## src/rtl/ex_muldiv_pkg.sv

```systemverilog
// ex_muldiv_pkg
//   Shared encodings for the RV32M multiply/divide unit: opcode/funct7/funct3
//   values, the 3-bit FSM state type, widths, and a small absolute-value helper.
package ex_muldiv_pkg;

  localparam int XLEN             = 32;
  localparam int MULDIV_CNT_WIDTH = 5;

  localparam logic [6:0] OPCODE_OP     = 7'b0110011;
  localparam logic [6:0] FUNCT7_MULDIV = 7'b0000001;

  localparam logic [2:0] F3_MUL    = 3'b000;
  localparam logic [2:0] F3_MULH   = 3'b001;
  localparam logic [2:0] F3_MULHSU = 3'b010;
  localparam logic [2:0] F3_MULHU  = 3'b011;
  localparam logic [2:0] F3_DIV    = 3'b100;
  localparam logic [2:0] F3_DIVU   = 3'b101;
  localparam logic [2:0] F3_REM    = 3'b110;
  localparam logic [2:0] F3_REMU   = 3'b111;

  typedef enum logic [2:0] {
    ST_IDLE = 3'd0,
    ST_MUL  = 3'd1,
    ST_DIV  = 3'd2,
    ST_DONE = 3'd3,
    ST_HELD = 3'd4
  } muldiv_state_e;

  // Two's-complement magnitude; 0x80000000 maps to itself, which is the
  // correct unsigned magnitude 2^31.
  function automatic logic [XLEN-1:0] abs_xlen(input logic [XLEN-1:0] v);
    return v[XLEN-1] ? (~v + 1'b1) : v;
  endfunction

endpackage

```

## src/rtl/ex_muldiv_div_iter.sv

```systemverilog
// ex_div_iter
//   Radix-2 restoring divider core on unsigned magnitudes.
//   Ports:
//     clk, rst_n     clock, synchronous active-low reset
//     start_i        load dividend/divisor and clear the counter
//     abort_i        drop the operation in progress (wins over start_i)
//     dividend_i     unsigned dividend
//     divisor_i      unsigned divisor (non-zero; zero is handled by the caller)
//     quotient_o     quotient after the step performed this cycle
//     remainder_o    remainder after the step performed this cycle
//     done_o         high during the final (32nd) step; quotient_o/remainder_o
//                    are then the finished results
module ex_div_iter
  import ex_muldiv_pkg::*;
(
  input  logic            clk,
  input  logic            rst_n,
  input  logic            start_i,
  input  logic            abort_i,
  input  logic [XLEN-1:0] dividend_i,
  input  logic [XLEN-1:0] divisor_i,
  output logic [XLEN-1:0] quotient_o,
  output logic [XLEN-1:0] remainder_o,
  output logic            done_o
);

  logic [XLEN-1:0]             rem_q, rem_d;
  logic [XLEN-1:0]             quot_q, quot_d;
  logic [XLEN-1:0]             dvsr_q, dvsr_d;
  logic [MULDIV_CNT_WIDTH-1:0] cnt_q, cnt_d;
  logic                        active_q, active_d;

  logic [XLEN:0]   rem_sh;
  logic            take;
  logic [XLEN-1:0] step_rem;
  logic [XLEN-1:0] step_quot;

  // One restoring step: shift {rem,quot} left, subtract when it fits.
  // rem stays below dvsr, so the shifted value needs one extra bit but the
  // difference always fits back into XLEN bits.
  always_comb begin
    rem_sh    = {rem_q, quot_q[XLEN-1]};
    take      = (rem_sh >= {1'b0, dvsr_q});
    step_rem  = take ? (rem_sh[XLEN-1:0] - dvsr_q) : rem_sh[XLEN-1:0];
    step_quot = {quot_q[XLEN-2:0], take};
  end

  assign quotient_o  = step_quot;
  assign remainder_o = step_rem;
  assign done_o      = active_q && (cnt_q == '1);

  always_comb begin
    rem_d    = rem_q;
    quot_d   = quot_q;
    dvsr_d   = dvsr_q;
    cnt_d    = cnt_q;
    active_d = active_q;
    if (abort_i) begin
      rem_d    = '0;
      quot_d   = '0;
      dvsr_d   = '0;
      cnt_d    = '0;
      active_d = 1'b0;
    end else if (start_i) begin
      rem_d    = '0;
      quot_d   = dividend_i;
      dvsr_d   = divisor_i;
      cnt_d    = '0;
      active_d = 1'b1;
    end else if (active_q) begin
      rem_d  = step_rem;
      quot_d = step_quot;
      cnt_d  = cnt_q + 1'b1;
      if (cnt_q == '1) begin
        active_d = 1'b0;
      end
    end
  end

  always_ff @(posedge clk) begin
    if (!rst_n) begin
      rem_q    <= '0;
      quot_q   <= '0;
      dvsr_q   <= '0;
      cnt_q    <= '0;
      active_q <= 1'b0;
    end else begin
      rem_q    <= rem_d;
      quot_q   <= quot_d;
      dvsr_q   <= dvsr_d;
      cnt_q    <= cnt_d;
      active_q <= active_d;
    end
  end

endmodule

```

## src/rtl/ex_muldiv.sv

```systemverilog
// ex_muldiv
//   RV32M multiply/divide unit in the EX stage. Multiplies take 2 cycles,
//   divide special cases 1 cycle, normal divides 33 cycles (32 restoring
//   steps in ex_div_iter). While working it requests a pipeline hold so the
//   ID/EX register keeps presenting the instruction.
//   Ports:
//     clk, rst_n                 clock, synchronous active-low reset
//     ex_muldiv_opcode_i/funct3_i/funct7_i/rd_i  decoded instruction fields
//     ex_muldiv_rs1_data_i/rs2_data_i            operands
//     ex_muldiv_flush_i          abort (wins over start and ext hold)
//     ex_muldiv_ext_hold_i       hold from other sources
//     ex_muldiv_hold_req_o       hold request (start cycle, MUL, DIV)
//     ex_muldiv_busy_o           state != IDLE
//     ex_muldiv_we_o/rd_o/result_o  one-cycle write-back, nonzero only in DONE
//   Handshake: the instruction is "offered" whenever opcode/funct7 decode as
//   M-extension and the unit is IDLE; it is accepted that same cycle, and
//   hold_req_o keeps the offer stable until the DONE cycle, where we_o is the
//   single completion strobe and hold_req_o drops so the pipeline advances.
module ex_muldiv
  import ex_muldiv_pkg::*;
(
  input  logic            clk,
  input  logic            rst_n,
  input  logic [6:0]      ex_muldiv_opcode_i,
  input  logic [2:0]      ex_muldiv_funct3_i,
  input  logic [6:0]      ex_muldiv_funct7_i,
  input  logic [4:0]      ex_muldiv_rd_i,
  input  logic [XLEN-1:0] ex_muldiv_rs1_data_i,
  input  logic [XLEN-1:0] ex_muldiv_rs2_data_i,
  input  logic            ex_muldiv_flush_i,
  input  logic            ex_muldiv_ext_hold_i,
  output logic            ex_muldiv_hold_req_o,
  output logic            ex_muldiv_busy_o,
  output logic            ex_muldiv_we_o,
  output logic [4:0]      ex_muldiv_rd_o,
  output logic [XLEN-1:0] ex_muldiv_result_o
);

  muldiv_state_e   state_q, state_d;
  logic [XLEN-1:0] op_a_q, op_a_d;
  logic [XLEN-1:0] op_b_q, op_b_d;
  logic [2:0]      funct3_q, funct3_d;
  logic [4:0]      rd_lat_q, rd_lat_d;
  logic            neg_quot_q, neg_quot_d;
  logic            neg_rem_q, neg_rem_d;
  logic            we_q, we_d;
  logic [4:0]      rd_q, rd_d;
  logic [XLEN-1:0] result_q, result_d;

  logic            start;
  logic            signed_div;
  logic            div_by_zero;
  logic            div_ovf;
  logic            div_special;
  logic [XLEN-1:0] special_result;
  logic            div_start;
  logic [XLEN-1:0] div_dividend;
  logic [XLEN-1:0] div_divisor;
  logic [XLEN-1:0] div_quot;
  logic [XLEN-1:0] div_rem;
  logic            div_done;
  logic [XLEN-1:0] quot_fix;
  logic [XLEN-1:0] rem_fix;
  logic            mul_a_sign;
  logic            mul_b_sign;
  logic [63:0]     mul_a;
  logic [63:0]     mul_b;
  logic [63:0]     prod;

  assign start = (ex_muldiv_opcode_i == OPCODE_OP) && (ex_muldiv_funct7_i == FUNCT7_MULDIV)
              && (state_q == ST_IDLE) && !ex_muldiv_flush_i;

  // funct3[0]=0 selects the signed divide/remainder forms.
  assign signed_div  = !ex_muldiv_funct3_i[0];
  assign div_by_zero = (ex_muldiv_rs2_data_i == '0);
  assign div_ovf     = signed_div && (ex_muldiv_rs1_data_i == 32'h8000_0000)
                    && (ex_muldiv_rs2_data_i == 32'hFFFF_FFFF);
  assign div_special = div_by_zero || div_ovf;

  always_comb begin
    special_result = '0;
    if (div_by_zero) begin
      special_result = ex_muldiv_funct3_i[1] ? ex_muldiv_rs1_data_i : '1;
    end else if (div_ovf) begin
      special_result = ex_muldiv_funct3_i[1] ? '0 : 32'h8000_0000;
    end
  end

  assign div_start    = start && ex_muldiv_funct3_i[2] && !div_special;
  assign div_dividend = signed_div ? abs_xlen(ex_muldiv_rs1_data_i) : ex_muldiv_rs1_data_i;
  assign div_divisor  = signed_div ? abs_xlen(ex_muldiv_rs2_data_i) : ex_muldiv_rs2_data_i;

  ex_div_iter u_div_iter (
    .clk         (clk),
    .rst_n       (rst_n),
    .start_i     (div_start),
    .abort_i     (ex_muldiv_flush_i),
    .dividend_i  (div_dividend),
    .divisor_i   (div_divisor),
    .quotient_o  (div_quot),
    .remainder_o (div_rem),
    .done_o      (div_done)
  );

  assign quot_fix = neg_quot_q ? (~div_quot + 1'b1) : div_quot;
  assign rem_fix  = neg_rem_q  ? (~div_rem + 1'b1)  : div_rem;

  // 33-bit extended operands; the low 64 bits of their product are exact, so
  // the multiply is done on 64-bit sign/zero-extended copies.
  assign mul_a_sign = ((funct3_q == F3_MULH) || (funct3_q == F3_MULHSU)) && op_a_q[XLEN-1];
  assign mul_b_sign = (funct3_q == F3_MULH) && op_b_q[XLEN-1];
  assign mul_a      = {{32{mul_a_sign}}, op_a_q};
  assign mul_b      = {{32{mul_b_sign}}, op_b_q};
  assign prod       = mul_a * mul_b;

  always_comb begin
    state_d    = state_q;
    op_a_d     = op_a_q;
    op_b_d     = op_b_q;
    funct3_d   = funct3_q;
    rd_lat_d   = rd_lat_q;
    neg_quot_d = neg_quot_q;
    neg_rem_d  = neg_rem_q;
    we_d       = 1'b0;
    rd_d       = '0;
    result_d   = '0;
    if (ex_muldiv_flush_i) begin
      state_d = ST_IDLE;
    end else begin
      case (state_q)
        ST_IDLE: begin
          if (start) begin
            op_a_d   = ex_muldiv_rs1_data_i;
            op_b_d   = ex_muldiv_rs2_data_i;
            funct3_d = ex_muldiv_funct3_i;
            rd_lat_d = ex_muldiv_rd_i;
            if (!ex_muldiv_funct3_i[2]) begin
              state_d = ST_MUL;
            end else if (div_special) begin
              we_d     = 1'b1;
              rd_d     = ex_muldiv_rd_i;
              result_d = special_result;
              state_d  = ST_DONE;
            end else begin
              neg_quot_d = signed_div && (ex_muldiv_rs1_data_i[XLEN-1] ^ ex_muldiv_rs2_data_i[XLEN-1]);
              neg_rem_d  = signed_div && ex_muldiv_rs1_data_i[XLEN-1];
              state_d    = ST_DIV;
            end
          end
        end
        ST_MUL: begin
          we_d     = 1'b1;
          rd_d     = rd_lat_q;
          result_d = (funct3_q == F3_MUL) ? prod[31:0] : prod[63:32];
          state_d  = ST_DONE;
        end
        ST_DIV: begin
          if (div_done) begin
            we_d     = 1'b1;
            rd_d     = rd_lat_q;
            result_d = funct3_q[1] ? rem_fix : quot_fix;
            state_d  = ST_DONE;
          end
        end
        ST_DONE: state_d = ex_muldiv_ext_hold_i ? ST_HELD : ST_IDLE;
        // The finished instruction is still in ID/EX here; no restart.
        ST_HELD: state_d = ex_muldiv_ext_hold_i ? ST_HELD : ST_IDLE;
        default: state_d = ST_IDLE;
      endcase
    end
  end

  always_ff @(posedge clk) begin
    if (!rst_n) begin
      state_q    <= ST_IDLE;
      op_a_q     <= '0;
      op_b_q     <= '0;
      funct3_q   <= '0;
      rd_lat_q   <= '0;
      neg_quot_q <= 1'b0;
      neg_rem_q  <= 1'b0;
      we_q       <= 1'b0;
      rd_q       <= '0;
      result_q   <= '0;
    end else begin
      state_q    <= state_d;
      op_a_q     <= op_a_d;
      op_b_q     <= op_b_d;
      funct3_q   <= funct3_d;
      rd_lat_q   <= rd_lat_d;
      neg_quot_q <= neg_quot_d;
      neg_rem_q  <= neg_rem_d;
      we_q       <= we_d;
      rd_q       <= rd_d;
      result_q   <= result_d;
    end
  end

  assign ex_muldiv_hold_req_o = !ex_muldiv_flush_i
                             && (start || (state_q == ST_MUL) || (state_q == ST_DIV));
  assign ex_muldiv_busy_o     = (state_q != ST_IDLE);
  // A flush in the DONE cycle still suppresses the write strobe.
  assign ex_muldiv_we_o       = we_q && !ex_muldiv_flush_i;
  assign ex_muldiv_rd_o       = rd_q;
  assign ex_muldiv_result_o   = result_q;

endmodule

```

## config.mk

```make
export PLATFORM = ihp-sg13g2
export DESIGN_NAME = ex_muldiv
export DESIGN_NICKNAME = d
export VERILOG_FILES = /design/src/rtl/ex_muldiv_pkg.sv /design/src/rtl/ex_muldiv_div_iter.sv /design/src/rtl/ex_muldiv.sv
export SDC_FILE = /design/constraint.sdc
export NUM_CORES = 2
export LEC_CHECK = 0
export BUFFER_PORTS_ARGS = -buffer_cell sg13g2_buf_1
export CAP_MARGIN = 20
export CELL_PAD_IN_SITES_DETAIL_PLACEMENT = 1
export CELL_PAD_IN_SITES_GLOBAL_PLACEMENT = 1
export CORE_ASPECT_RATIO = 1.2
export CORE_UTILIZATION = 46
export CTS_CLUSTER_SIZE = 4
export DETAILED_ROUTE_END_ITERATION = 10
export PLACE_DENSITY_LB_ADDON = 0.1
export SLEW_MARGIN = 40
export SYNTH_ARGS = -nofsm -noshare
export SYNTH_HDL_FRONTEND = slang
export SYNTH_HIERARCHICAL = 1
export SYNTH_SLANG_ARGS = --single-unit
```

## constraint.sdc

```tcl
create_clock -name clk -period 4.94 [get_ports clk]
set_input_delay 0.247 -clock clk [delete_from_list [all_inputs] [get_ports clk]]
set_output_delay 0.247 -clock clk [all_outputs]
set_load 0.01 [all_outputs]
```

==> flow_metrics.tcl <==
set metrics [dict create \
    num_vias 97600 \
    drt_iter0_drc 8221 \
    r2r_end "ex_muldiv_result_o[29]" \
    core_area_um2 284000 \
    powerDensity_nw_per_um2 32.5 \
    grt_pass1_vias 91700 \
    wl_um 475000 \
    initial_core_util_pct 46.4 \
    path_common_cell "o21ai_1" \
    cts_made_buffers 64 \
    drt_first_pass_iters 5 \
    post-route-period-util_pct 135 \
    grt_max_degree 9 \
    cts.sinks 217 \
    rsz0062_at_grt "true" \
    regArea_um2 10700 \
    hold_end "state_q[2]" \
    ys.flop_type "dfrbpq_1" \
    hold_buffers 0 \
    period_minus_slack_ns 6.65 \
    slew_headroom_pct 64.2 \
    setup_viol 32 \
    synthMostInstantiatedCell "nand2_1" \
    finalNetCount 15900 \
    dieHeight_um 622 \
    htreeDepth 3 \
    drv_cap 0 \
    ys_top_cells_by_count "1943 x nand2_1, 1791 x xnor2_1, 1148 x o21ai_1" \
    wl_per_cell_um 30.0 \
    worstRegToRegCells 50 \
    taps 0 \
    cts_tree "built" \
    die_w_um 524 \
    rrSetupSlack_ns -1.71 \
    min_from "ex_muldiv_ext_hold_i" \
    synth_top_area_share_pct 19.7 \
    setup_slack_ns -1.71 \
    yosysWarnings 4 \
    port_buffers 129 \
    ys_seq_elements 217 \
    rows 154 \
    peakVddDrop_uv 4140 \
    postSynthCellCount 12000 \
    r2r-start "op_b_q[14]" \
    holdWs_ns 0.125 \
    vias_per_cell 6.16 \
    hp-class "input port to flip-flop" \
    worstPathRequired_ns 5.09 \
    grt_usage_pct 17.8 \
    tns_ns -33.67 \
    drive_above_1_share_pct 7.10 \
    clock-skew-final_ns 0.0235 \
    root_buffer "buf_16" \
    grt_overflow 0 \
    hold_depth 2 \
    slowest_stage "o21ai_1" \
    crit_type "flip-flop to flip-flop" \
    critPathMaxFanout 8 \
    hpwl_um 403000 \
    fillers 23500 \
    area_growth_syn_to_layout_pct 24.4 \
    die_area_um2 326000 \
    synth_cell_type_count 42 \
    startpoint_type "flip-flop" \
    synth.area.top_cells "xnor2_1 20%, nand2_1 11%, dfrbpq_1 8.1%" \
    violations "negative setup slack" \
    netlist_area_um2 132000 \
    cp_slowest_stage_delay_ns 0.26 \
    clock_latency_ns 0.31 \
    final-hold-violation-count 0 \
    ant_nets 0 \
    route.detailed.drc 0 \
    avgSynthCellArea_um2 11.0 \
    num_antenna_cells 0 \
    crit_arrival_ns 6.81 \
    drv_fanout 0 \
    status "finished, violations left" \
    clk_pin_slew_ns 0.02 \
    pre_cts_ws_ns -2.02 \
    leakage_nw 6390 \
    netlist.top_cell.by_area "xnor2_1" \
    end_kind "flip-flop" \
    ys_seq_area_share_pct 8.05 \
    antenna_found_initial 1 \
    cts_buffer_depth 3 \
    tightest_slew_ns 0.899 \
    slew_violations 0 \
    grt_pass1_wl_um 687000 \
    multi_input_area_um2 104000 \
    finalCoreUtilization_pct 57.7 \
    fmax_mhz 150 \
    gp_congestion 0.597 \
    io_pins 130 \
]
==> through the flow <==
step                area, um^2  power, W  std cells
finish                  164000   0.00533      15800
global route            164000   0.00540      15800
CTS                     163000   0.00528      15700
detailed placement      158000   0.00258      15600
global placement        158000   0.00258      15500
floorplan               134000   0.00250      12200
==> cells by family (layout without fill, tap and decap cells) <==
logic type | count (synthesis) | count (layout) | synth area share, %
AOI/OAI and AO/OA | 2553 | 2553 | 19.1
and+or+nand+nor | 4812 | 4812 | 30.7
DFF | 217 | 217 | 8.05
buffers and inverters | 1836 | 5480 | 13.6
xor gates and xnor gates | 2421 | 2421 | 26.6
muxes | 137 | 137 | 1.88
other | 2 | 217 | 0.0110
==> state kept, by name (all words and copies together), names as in the netlist <==
name / cells
u_div_iter/rem_q: 32
ex_muldiv_result_o: 32
rd_lat_q: 5
op_a_q: 32
u_div_iter/quot_q: 32
state_q: 3
u_div_iter/active_q: 1
funct3_q: 3
u_div_iter/cnt_q: 5
op_b_q: 32
neg_rem_q: 1
u_div_iter/dvsr_q: 32
neg_quot_q: 1
ex_muldiv_rd_o: 5
we_q: 1
==> cell usage in the layout (no fill, tap or decap), types with 297 or more instances in the layout <==
| cell | synthesis | final |
|---|---|---|
| buf_1 | 973 | 4232 |
| nand2_1 | 1943 | 1911 |
| xnor2_1 | 1791 | 1791 |
| o21ai_1 | 1148 | 1148 |
| nor2_1 | 743 | 730 |
| a21oi_1 | 728 | 683 |
| xor2_1 | 630 | 630 |
| buf_2 | 200 | 495 |
| and2_1 | 389 | 388 |
| inv_1 | 302 | 303 |
| a22oi_1 | 297 | 297 |
==> critical path, delay by kind of cell (launching register included) <==
family	cells	cell delay, ns
xor gates and xnor gates	8	1.35
buffers and inverters	12	1.61
muxes	1	0.17
and+or+nand+nor	7	0.87
DFF	1	0.21
AOI/OAI and AO/OA	22	2.28
==> worst max path at each step <==
| stage | from | slack, ns | endpoint |
|---|---|---|---|
| floorplan | op_b_q[2] | -0.22 | ex_muldiv_result_o[30] |
| global placement | op_a_q[9] | -1.77 | ex_muldiv_result_o[31] |
| detailed placement | op_b_q[10] | -2.02 | ex_muldiv_result_o[31] |
| CTS | op_b_q[11] | -1.59 | ex_muldiv_result_o[29] |
| global route | op_a_q[1] | -2.15 | ex_muldiv_result_o[30] |
| finish | op_b_q[14] | -1.71 | ex_muldiv_result_o[29] |
==> power breakdown <==
part,switching [W],total [W],internal [W]
clock,0.000838,0.00276,0.00192
sequential,0.0000000168,0.00238,0.00238
combinational,0.000139,0.000192,0.0000504
total,0.000977,0.00533,0.00435
==> cell type report <==
| cell class | count | area share [%] |
|---|---|---|
| clock buffers | 70 | 1.82 |
| repair buffers | 5105 | 26.3 |
| clock inverters | 2 | 0.00774 |
| multi-input cells | 9923 | 63.4 |
| inverters | 303 | 1.01 |
| flip-flops and latches | 217 | 6.49 |
| tie cells | 217 | 0.959 |
==> routing by layer <==
metal / up-vias / global-route usage (%) / wire length, um
Metal1: 46800 / - / -
Metal2: 45400 / 45.7 / 240000
Metal3: 5356 / 23.9 / 175000
Metal4: 93 / 3.96 / 58600
Metal5: - / 0 / 667
==> timing repair <==
item	CTS	global route
pin swaps	198	252
endpoints found under the setup margin	32	32
resized for setup	150	100
gates cloned	0	0
setup buffers	119	114
(Power assumes the default switching activity.)
